`config.mk`:
```
export PLATFORM = asap7
export DESIGN_NAME = config_scheduler
export DESIGN_NICKNAME = d
export VERILOG_FILES = /design/src/rtl/cfg_sched_pkg.sv /design/src/rtl/cfg_word_fifo.sv /design/src/rtl/config_scheduler.sv
export SDC_FILE = /design/constraint.sdc
export NUM_CORES = 1
export LEC_CHECK = 0
export BUFFER_PORTS_ARGS = -buffer_cell BUFx2_ASAP7_75t_R
export CAP_MARGIN = 20
export CORE_MARGIN = 1
export CORE_UTILIZATION = 45
export CORNER = WC
export DETAILED_ROUTE_END_ITERATION = 10
export MAX_ROUTING_LAYER = M5
export PLACE_DENSITY = 0.63
export SYNTH_ARGS = -nofsm -noshare
export SYNTH_HDL_FRONTEND = slang
export SYNTH_SLANG_ARGS = --single-unit
export TNS_END_PERCENT = 50
```
`constraint.sdc`:
```
# times in ps, capacitances in fF
create_clock -name CLOCK -period 1106 [get_ports CLOCK]
set_clock_uncertainty 10 [all_clocks]
set_input_delay 0 -clock CLOCK [delete_from_list [all_inputs] [get_ports CLOCK]]
set_output_delay 0 -clock CLOCK [all_outputs]
set_load 0.5 [all_outputs]
```
`src/rtl/cfg_sched_pkg.sv`:
```
// Shared types and constants for the config scheduler and its word FIFO.
package cfg_sched_pkg;

  localparam int CFG_BITS_DEF = 24;
  localparam int WD_W         = 16;

  typedef enum logic [1:0] {IDLE, LAUNCH, WAIT_END} state_t;

  // Width of a counter that must hold 0..depth inclusive.
  function automatic int lvl_w(input int depth);
    return $clog2(depth) + 1;
  endfunction

endpackage

```
`src/rtl/cfg_word_fifo.sv`:
```
// First-word-fall-through FIFO holding host config words.
module cfg_word_fifo
  import cfg_sched_pkg::*;
#(
  parameter int W     = CFG_BITS_DEF,
  parameter int DEPTH = 4
)(
  input  logic                    i_clk,
  input  logic                    i_rst,
  input  logic                    i_wr,
  input  logic [W-1:0]            i_wdata,
  input  logic                    i_rd,
  output logic [W-1:0]            o_rdata,
  output logic                    o_full,
  output logic                    o_empty,
  output logic [lvl_w(DEPTH)-1:0] o_level
);

  localparam int LW = lvl_w(DEPTH);
  localparam int AW = $clog2(DEPTH);

  logic [W-1:0]  r_mem [DEPTH];
  logic [AW-1:0] r_wp, r_rp;
  logic [LW-1:0] r_lvl;
  logic          w_push, w_pop;

  assign o_full  = (r_lvl == LW'(DEPTH));
  assign o_empty = (r_lvl == '0);
  assign o_level = r_lvl;
  assign o_rdata = r_mem[r_rp];

  // A write while full is dropped even if a pop happens in the same cycle.
  assign w_push = i_wr && !o_full;
  assign w_pop  = i_rd && !o_empty;

  always_ff @(posedge i_clk) begin
    if (i_rst) begin
      r_wp  <= '0;
      r_rp  <= '0;
      r_lvl <= '0;
    end else begin
      if (w_push) r_wp <= r_wp + 1'b1;
      if (w_pop)  r_rp <= r_rp + 1'b1;
      case ({w_push, w_pop})
        2'b10:   r_lvl <= r_lvl + 1'b1;
        2'b01:   r_lvl <= r_lvl - 1'b1;
        default: ;
      endcase
    end
  end

  always_ff @(posedge i_clk) begin
    if (w_push) r_mem[r_wp] <= i_wdata;
  end

endmodule

```
`src/rtl/config_scheduler.sv`:
```
// Launches buffered host config words (or a periodic refresh of the last good word)
// in the inter-frame window. Refresh exists only when CFG_SCHED_REFRESH_EN is defined.
module config_scheduler
  import cfg_sched_pkg::*;
#(
  parameter int C_NO_CFG_BITS     = CFG_BITS_DEF,
  parameter int FIFO_DEPTH        = 4,
  parameter int REFRESH_FRAMES    = 16,
  parameter int TX_TIMEOUT_CYCLES = 65535
)(
  input  logic                         CLOCK,
  input  logic                         RESET,
  input  logic                         WR_EN,
  input  logic [C_NO_CFG_BITS-1:0]     WR_DATA,
  output logic                         WR_FULL,
  output logic [lvl_w(FIFO_DEPTH)-1:0] FIFO_LEVEL,
  input  logic                         FRAME_END,
  output logic                         CFG_START,
  output logic [C_NO_CFG_BITS-1:0]     CFG_INPUT,
  input  logic                         CFG_TX_END,
  output logic                         BUSY,
  output logic [C_NO_CFG_BITS-1:0]     LAST_CFG,
  output logic                         ERR_TIMEOUT,
  input  logic                         ERR_CLR
);

  if (FIFO_DEPTH < 2 || FIFO_DEPTH > 16 || (FIFO_DEPTH & (FIFO_DEPTH - 1)) != 0) begin : g_bad_depth
    $error("FIFO_DEPTH must be a power of two in 2..16");
  end
  if (REFRESH_FRAMES < 1 || REFRESH_FRAMES > 255) begin : g_bad_refresh
    $error("REFRESH_FRAMES must be in 1..255");
  end
  if (TX_TIMEOUT_CYCLES < 2 || TX_TIMEOUT_CYCLES > 65535) begin : g_bad_timeout
    $error("TX_TIMEOUT_CYCLES must be in 2..65535");
  end

  state_t                   r_state;
  logic                     r_start, r_busy, r_err, r_last_valid;
  logic [C_NO_CFG_BITS-1:0] r_cur, r_last;
  logic [WD_W-1:0]          r_wd;
  logic [C_NO_CFG_BITS-1:0] w_head;
  logic                     w_empty, w_pop, w_cnt_hit, w_refresh, w_tmo;

  cfg_word_fifo #(.W(C_NO_CFG_BITS), .DEPTH(FIFO_DEPTH)) u_fifo (
    .i_clk   (CLOCK),
    .i_rst   (RESET),
    .i_wr    (WR_EN),
    .i_wdata (WR_DATA),
    .i_rd    (w_pop),
    .o_rdata (w_head),
    .o_full  (WR_FULL),
    .o_empty (w_empty),
    .o_level (FIFO_LEVEL)
  );

  assign w_pop = (r_state == IDLE) && FRAME_END && !w_empty;
  // r_wd counts cycles since the CFG_START cycle; firing one short of the limit
  // makes the flag visible exactly TX_TIMEOUT_CYCLES after START.
  assign w_tmo = (r_state == WAIT_END) && !CFG_TX_END &&
                 (r_wd == WD_W'(TX_TIMEOUT_CYCLES - 1));

`ifdef CFG_SCHED_REFRESH_EN
  localparam int CNT_W = $clog2(REFRESH_FRAMES + 1);
  logic [CNT_W-1:0] r_cnt;

  always_ff @(posedge CLOCK) begin
    if (RESET)
      r_cnt <= '0;
    else if (r_state == WAIT_END && CFG_TX_END)
      r_cnt <= '0;
    else if (FRAME_END && r_cnt != CNT_W'(REFRESH_FRAMES))
      r_cnt <= r_cnt + 1'b1;
  end

  assign w_cnt_hit = (r_cnt == CNT_W'(REFRESH_FRAMES));
`else
  assign w_cnt_hit = 1'b0;
`endif

  assign w_refresh = r_last_valid && w_cnt_hit;

  always_ff @(posedge CLOCK) begin
    if (RESET) begin
      r_state      <= IDLE;
      r_start      <= 1'b0;
      r_busy       <= 1'b0;
      r_err        <= 1'b0;
      r_last_valid <= 1'b0;
      r_cur        <= '0;
      r_last       <= '0;
      r_wd         <= '0;
    end else begin
      r_start <= 1'b0;
      if (ERR_CLR) r_err <= 1'b0;
      case (r_state)
        IDLE: begin
          if (FRAME_END && (!w_empty || w_refresh)) begin
            r_cur   <= !w_empty ? w_head : r_last;
            r_state <= LAUNCH;
            r_start <= 1'b1;
            r_busy  <= 1'b1;
            r_wd    <= '0;
          end
        end
        LAUNCH: begin
          r_wd    <= r_wd + 1'b1;
          r_state <= WAIT_END;
        end
        WAIT_END: begin
          r_wd <= r_wd + 1'b1;
          if (CFG_TX_END) begin
            r_last       <= r_cur;
            r_last_valid <= 1'b1;
            r_busy       <= 1'b0;
            r_state      <= IDLE;
          end else if (w_tmo) begin
            r_err   <= 1'b1;   // overrides a same-cycle ERR_CLR
            r_busy  <= 1'b0;
            r_state <= IDLE;
          end
        end
        default: r_state <= IDLE;
      endcase
    end
  end

  assign CFG_START   = r_start;
  assign CFG_INPUT   = r_cur;
  assign BUSY        = r_busy;
  assign LAST_CFG    = r_last;
  assign ERR_TIMEOUT = r_err;

endmodule

```
==> run_results.csv, run 1 <==
group,metric,value,unit
sta,setup_violations,0,
global_route,track_usage,0.0983,
drt,m3_length,839,um
yosys,syn-num-nets,887,
floorplanning,coreArea,240,um2
setup_path,cp-start-kind,"flop",
clock_network,clk_latency,126,ps
pwr,power_leakage,1520,nW
setup_path,r2r_slack,555,ps
drt,routed_wl,1910,um
sta,worstMarginPinSlew,252,ps
sta,fmax,1820,MHz
setup_path,crit_type,"flop to flop",
drt,num_vias,7136,
yosys,netlist.area_leader.share,0.453,
final_layout,num-fill-cells,1322,
yosys,yosys.cell_types.count,27,
sta,slew-limit-headroom,0.211,
placed_design,io_buffer_count,84,
drt,wl_m4,96,um
placed_design,hpwl,1200,um
final_layout,fin_area,128,um2
drt,drt_iter0_markers,186,
final_layout,final_core_util,0.533,
drt,via_per_inst,6.36,
clock_network,cts_buffers,17,
drt,final_antenna_net_count,0,
clock_network,cts_tree,"done",
drt,wl_m2,923,um
yosys,syn_area_per_cell,0.129,um2
final_layout,n_antenna_cell,0,
yosys,ys_warn_count,1,
global_route,grt_max_degree,60,
setup_path,worstPathRequired,1210,ps
sta,tns,0,ps
worst_hold_path,hold_class,"primary input to flop",
global_route,grt_remaining_overflow,0,
floorplanning,die_h,17.7,um
final_layout,drive_gt1_frac,0.392,
pwr,ir_drop,1.53,mV
clock_network,cts_root_buf,"BUFx4",
yosys,ys_seq_area_frac,0.453,
clock_network,ctsHoldBuffers,137,
yosys,ys_top_cells_by_area,"DFFHQNx1 (45%), OA211x2 (8.0%), AO21x1 (7.8%), NOR2x1 (7.8%), BUFx2 (7.0%)",
sta,period_minus_slack,551,ps
placed_design,gp_congestion,0.558,
status,outcome,"finished, final reports clean",
final_layout,area_growth,15.6,%
sta,hold_viol_final,0,
yosys,synth_area,111,um2
setup_path,crit_arrival,655,ps
clock_network,ctsResizeCount,0,
yosys,netlist_instances,857,
drt,drt_pass1_iterations,4,
pwr,p_per_area,4420,mW/mm2
floorplanning,rows,57,
clock_network,clk_path_buf_depth,2,
floorplanning,die_area,313,um2
setup_path,cp_max_fo,32,
drt,drc_errors,0,
clock_network,htreeDepth,4,
floorplanning,initial_core_util,0.461,
global_route,first_global_vias,6581,
floorplanning,ios,85,
clock_network,cts.sinks,172,
sta,fin_crit_sh,0.498,
yosys,synth_flop_cell,"DFFHQNx1",
run,drv_cap,0,
yosys,ys_seq_elements,172,
clock_network,clk_pin_slew,25,ps
placed_design,place_area,113,um2
sta,final-max-slew-violation-count,0,
floorplanning,fp.dieW,17.7,um
setup_path,critPathCaptureType,"flop",
final_layout,num-nets-final,1027,
yosys,yosysTopAreaCell,"DFFHQNx1",
global_route,grt_pass1_wl,3130,um
yosys,ys_async_sr_fraction,0,
clock_network,cts_setup_buffers,0,
drt,wire_per_inst,1.70,um
sta,rsz0062_at_grt,"false",
drt,top_layer,"M5",
final cells by class:
cell class / count / area (um2) / share of cell area
multi-input combinational: 487 / 48.5 / 0.379
timing repair buffer: 230 / 16.8 / 0.131
inverter: 89 / 3.92 / 0.0307
tap: 114 / 3.32 / 0.0260
sequential: 172 / 50.2 / 0.392
clock inverter: 8 / 0.671 / 0.00524
clock buffer: 22 / 4.51 / 0.0352
state kept, by name (all words and copies together), names as in the netlist:
| signal | cells |
|---|---|
| u_fifo.r_wp | 2 |
| CFG_INPUT | 24 |
| u_fifo.r_mem | 96 |
| BUSY | 1 |
| ERR_TIMEOUT | 1 |
| CFG_START | 1 |
| r_wd | 16 |
| r_state | 2 |
| LAST_CFG | 24 |
| u_fifo.r_rp | 2 |
| u_fifo.o_level | 3 |
placed cells by master (no fill, tap or decap), types with 3 or more instances in the layout:
master	synthesis	routed
BUFx3	0	4
AOI211x1	24	24
NAND2x1	56	56
OR3x1	39	39
BUFx2	106	228
INVx1	89	87
XOR2x2	5	5
BUFx10	0	16
INVx3	0	5
OR5x1	4	4
INVx5	0	3
AOI21x1	6	6
XNOR2x2	4	4
AND2x2	37	37
AND3x1	15	15
AO21x1	99	99
OR5x2	3	3
OAI21x1	8	8
NOR2x1	99	99
DFFHQNx1	172	170
OA211x2	76	76
final timing paths:
kind | depth (start not counted) | start | endpoint
worst max-delay path | 5 | r_state[1]$_SDFFE_PP0P_ | LAST_CFG[20]$_SDFFE_PP0P_
worst min-delay path | 6 | WR_DATA[15] | u_fifo.r_mem[3][15]$_DFFE_PP_
worst max register to register | 5 | r_state[1]$_SDFFE_PP0P_ | LAST_CFG[20]$_SDFFE_PP0P_
worst min register to register | 1 | r_wd[3]$_SDFFE_PP0P_ | r_wd[3]$_SDFFE_PP0P_
stage by stage:
step / std cells / worst slack, ps / hold slack, ps / power, W
floorplan: 857 / 626 / 2.73 / 0.000418
global placement: 954 / 562 / 29.5 / 0.000433
CTS: 1121 / 557 / 2.80 / 0.000567
global route: 1122 / 530 / 0.321 / 0.000585
finish: 1122 / 555 / 5.52 / 0.000565
detailed placement: 954 / 554 / 29.0 / 0.000434
worst max-delay path, cell delays in order (launching register included):
cell	delay (ps)
DFFHQNx1	110
INVx1	46
AND3x1	133
BUFx2	144
NAND2x1	26
OA211x2	61
per-layer routing:
layer,GRT usage,vias to the layer above
M7,-,-
M6,-,0
M5,0.0242,0
M4,0.0171,63
M3,0.136,243
M2,0.194,3761
M1,-,3069
cell usage after synthesis (4+ instances only):
master	count
AND2x2	37
AND3x1	15
AO21x1	99
AOI211x1	24
AOI21x1	6
BUFx2	106
DFFHQNx1	172
INVx1	89
NAND2x1	56
NOR2x1	99
OA211x2	76
OAI21x1	8
OR3x1	39
OR5x1	4
XNOR2x2	4
XOR2x2	5
report_power, final:
| part | switching, W | internal, W |
|---|---|---|
| clock | 0.0000529 | 0.0000694 |
| sequential | 0.0000372 | 0.000230 |
| combinational | 0.0000713 | 0.000103 |
cells by family (layout without fill, tap and decap cells):
kind of cell | count (synthesis) | in the layout | synth area share
and+or+nand+nor | 262 | 262 | 0.211
xor gates and xnor gates | 9 | 9 | 0.0130
AOI/OAI and AO/OA | 216 | 216 | 0.214
buffers and inverters | 198 | 349 | 0.109
DFF | 172 | 172 | 0.453
Note: power is estimated with default switching activity, not from simulation.
==> run 2, diff against run 1 <==
clock period = 520 ps   (was 1106 ps; I/O delays follow)
==> run 2 against run 1 <==
Via count rose by 0.84%; wire length unchanged; non-clock buffer count increased by 11; flip-flop and latch count is the same; final area is 1.8% higher; global-route usage barely moved; first-iteration DRC count rose by 1.1%; utilization rose by 0.94 points; maximum frequency up 14%; critical path depth unchanged; total power grew 120%; critical endpoint is now r_wd[11]$_SDFFE_PP0P_; largest power group unchanged; highest routed layer unchanged.
==> run_results.csv, run 2 (synthesized netlist as in run 1, its figures left out) <==
group,metric,value,unit
status,outcome,"finished, final reports clean",
pwr,power,0.00125,W
setup_path,cp_max_fo,10,
setup_path,critPathCaptureType,"flop",
pwr,ir_drop,2.78,mV
clock_network,htreeDepth,4,
floorplanning,fp.dieW,17.7,um
setup_path,worstPathRequired,625,ps
global_route,grt_max_degree,75,
clock_network,cts_root_buf,"BUFx4",
setup_path,cp-start-kind,"flop",
clock_network,clk_pin_slew,26,ps
drt,wire_per_inst,1.69,um
drt,m3_length,854,um
final_layout,multi_input_area,48.5,um2
final_layout,top_register,"u_fifo.r_mem",
clock_network,cts_tree,"done",
drt,num_vias,7196,
drt,drt_pass1_iterations,3,
floorplanning,die_area,313,um2
global_route,track_usage,0.0984,
final_layout,largest_reg_flops,96,
clock_network,cts.sinks,172,
placed_design,hpwl,1250,um
placed_design,gp_congestion,0.574,
run,drv_cap,0,
global_route,first_global_vias,6698,
clock_network,cts_buffers,17,
worst_hold_path,hold_class,"primary input to flop",
floorplanning,ios,85,
sta,worstMarginPinSlew,164,ps
drt,drt_iter0_markers,188,
drt,routed_wl,1910,um
sta,rsz0062_at_grt,"false",
sta,setup_violations,0,
sta,fmax,2080,MHz
pwr,power_leakage,1580,nW
clock_network,clk_path_buf_depth,2,
worst_hold_path,holdPathStages,6,
sta,slew-limit-headroom,0.489,
setup_path,crit_type,"flop to flop",
final_layout,layout_common_cells,"BUFx2 (231), DFFHQNx1 (170), NOR2x1 (99), AO21x1 (99), INVx1 (87)",
setup_path,crit_arrival,586,ps
sta,final-max-slew-violation-count,0,
final_layout,area_growth,17.6,%
drt,wl_m4,116,um
global_route,grt_remaining_overflow,0,
drt,wl_m2,899,um
sta,period_minus_slack,481,ps
final_layout,num-nets-final,1038,
sta,hold_viol_final,0,
final_layout,num-fill-cells,1288,
floorplanning,rows,57,
global_route,grt_pass1_wl,3160,um
clock_network,clk_latency,126,ps
floorplanning,coreArea,240,um2
final_layout,final_common_cell,"BUFx2",
drt,via_per_inst,6.35,
final_layout,n_antenna_cell,0,
pwr,p_per_area,9600,mW/mm2
final_layout,drive_gt1_frac,0.399,
placed_design,io_buffer_count,84,
setup_path,worst-r2r-cell-count,5,
final_layout,seq_area,50.2,um2
drt,drc_errors,0,
floorplanning,initial_core_util,0.461,
sta,fin_crit_sh,0.925,
floorplanning,die_h,17.7,um
drt,final_antenna_net_count,0,
sta,tns,0,ps
[run 2: layout make-up]
| type | instances | area share |
|---|---|---|
| Tap cell | 114 | 0.0255 |
| Sequential cell | 172 | 0.386 |
| Multi-Input combinational cell | 487 | 0.373 |
| Inverter | 89 | 0.0301 |
| Timing Repair Buffer | 241 | 0.137 |
| Clock inverter | 3 | 0.00224 |
| Clock buffer | 28 | 0.0466 |
[run 2: per-layer routing]
layer | track usage | up-vias | share of wire
M7 | - | - | 0
M6 | - | 0 | 0
M5 | 0.0196 | 0 | 0.021
M4 | 0.0221 | 56 | 0.061
M3 | 0.139 | 238 | 0.45
M2 | 0.191 | 3810 | 0.47
M1 | - | 3092 | -
[run 2: final timing paths]
kind	slack, ps	endpoint	startpoint
setup / recovery	39	r_wd[11]$_SDFFE_PP0P_	r_state[1]$_SDFFE_PP0P_
hold / removal	7	u_fifo.r_mem[2][8]$_DFFE_PP_	WR_DATA[8]
setup reg to reg	39	r_wd[11]$_SDFFE_PP0P_	r_state[1]$_SDFFE_PP0P_
hold reg to reg	68	r_wd[3]$_SDFFE_PP0P_	r_wd[3]$_SDFFE_PP0P_
[run 2: timing repair]
| item | 4_1_cts | 5_1_grt |
|---|---|---|
| setup buffers | 0 | 0 |
| endpoints found under the hold margin | 120 | 1 |
| resized for setup | 0 | 0 |
| hold buffers | 137 | 1 |
[run 2: worst max-delay path, cell delays in order, from the launching register on]
cell      delay, ps
DFFHQNx1        111
AND2x4           51
AO221x1          81
OR4x1            91
OR5x1            77
OA211x2          50
[run 2: stage by stage]
step | setup slack (ps) | std cells | util | hold slack, ps | cell area, um2
floorplan | 40.4 | 857 | - | 2.73 | 111
finish | 39.0 | 1134 | 0.542 | 7.12 | 130
global placement | 53.6 | 965 | 0.474 | 29.9 | 114
CTS | 42.7 | 1133 | 0.542 | 4.18 | 130
global route | 18.6 | 1134 | 0.542 | 0.810 | 130
detailed placement | 50.1 | 965 | 0.474 | 30.0 | 114
[run 2: where the power goes]
part           switching [W]  internal (W)
Sequential         0.0000738      0.000489
Clock               0.000113      0.000194
Combinational       0.000158      0.000221
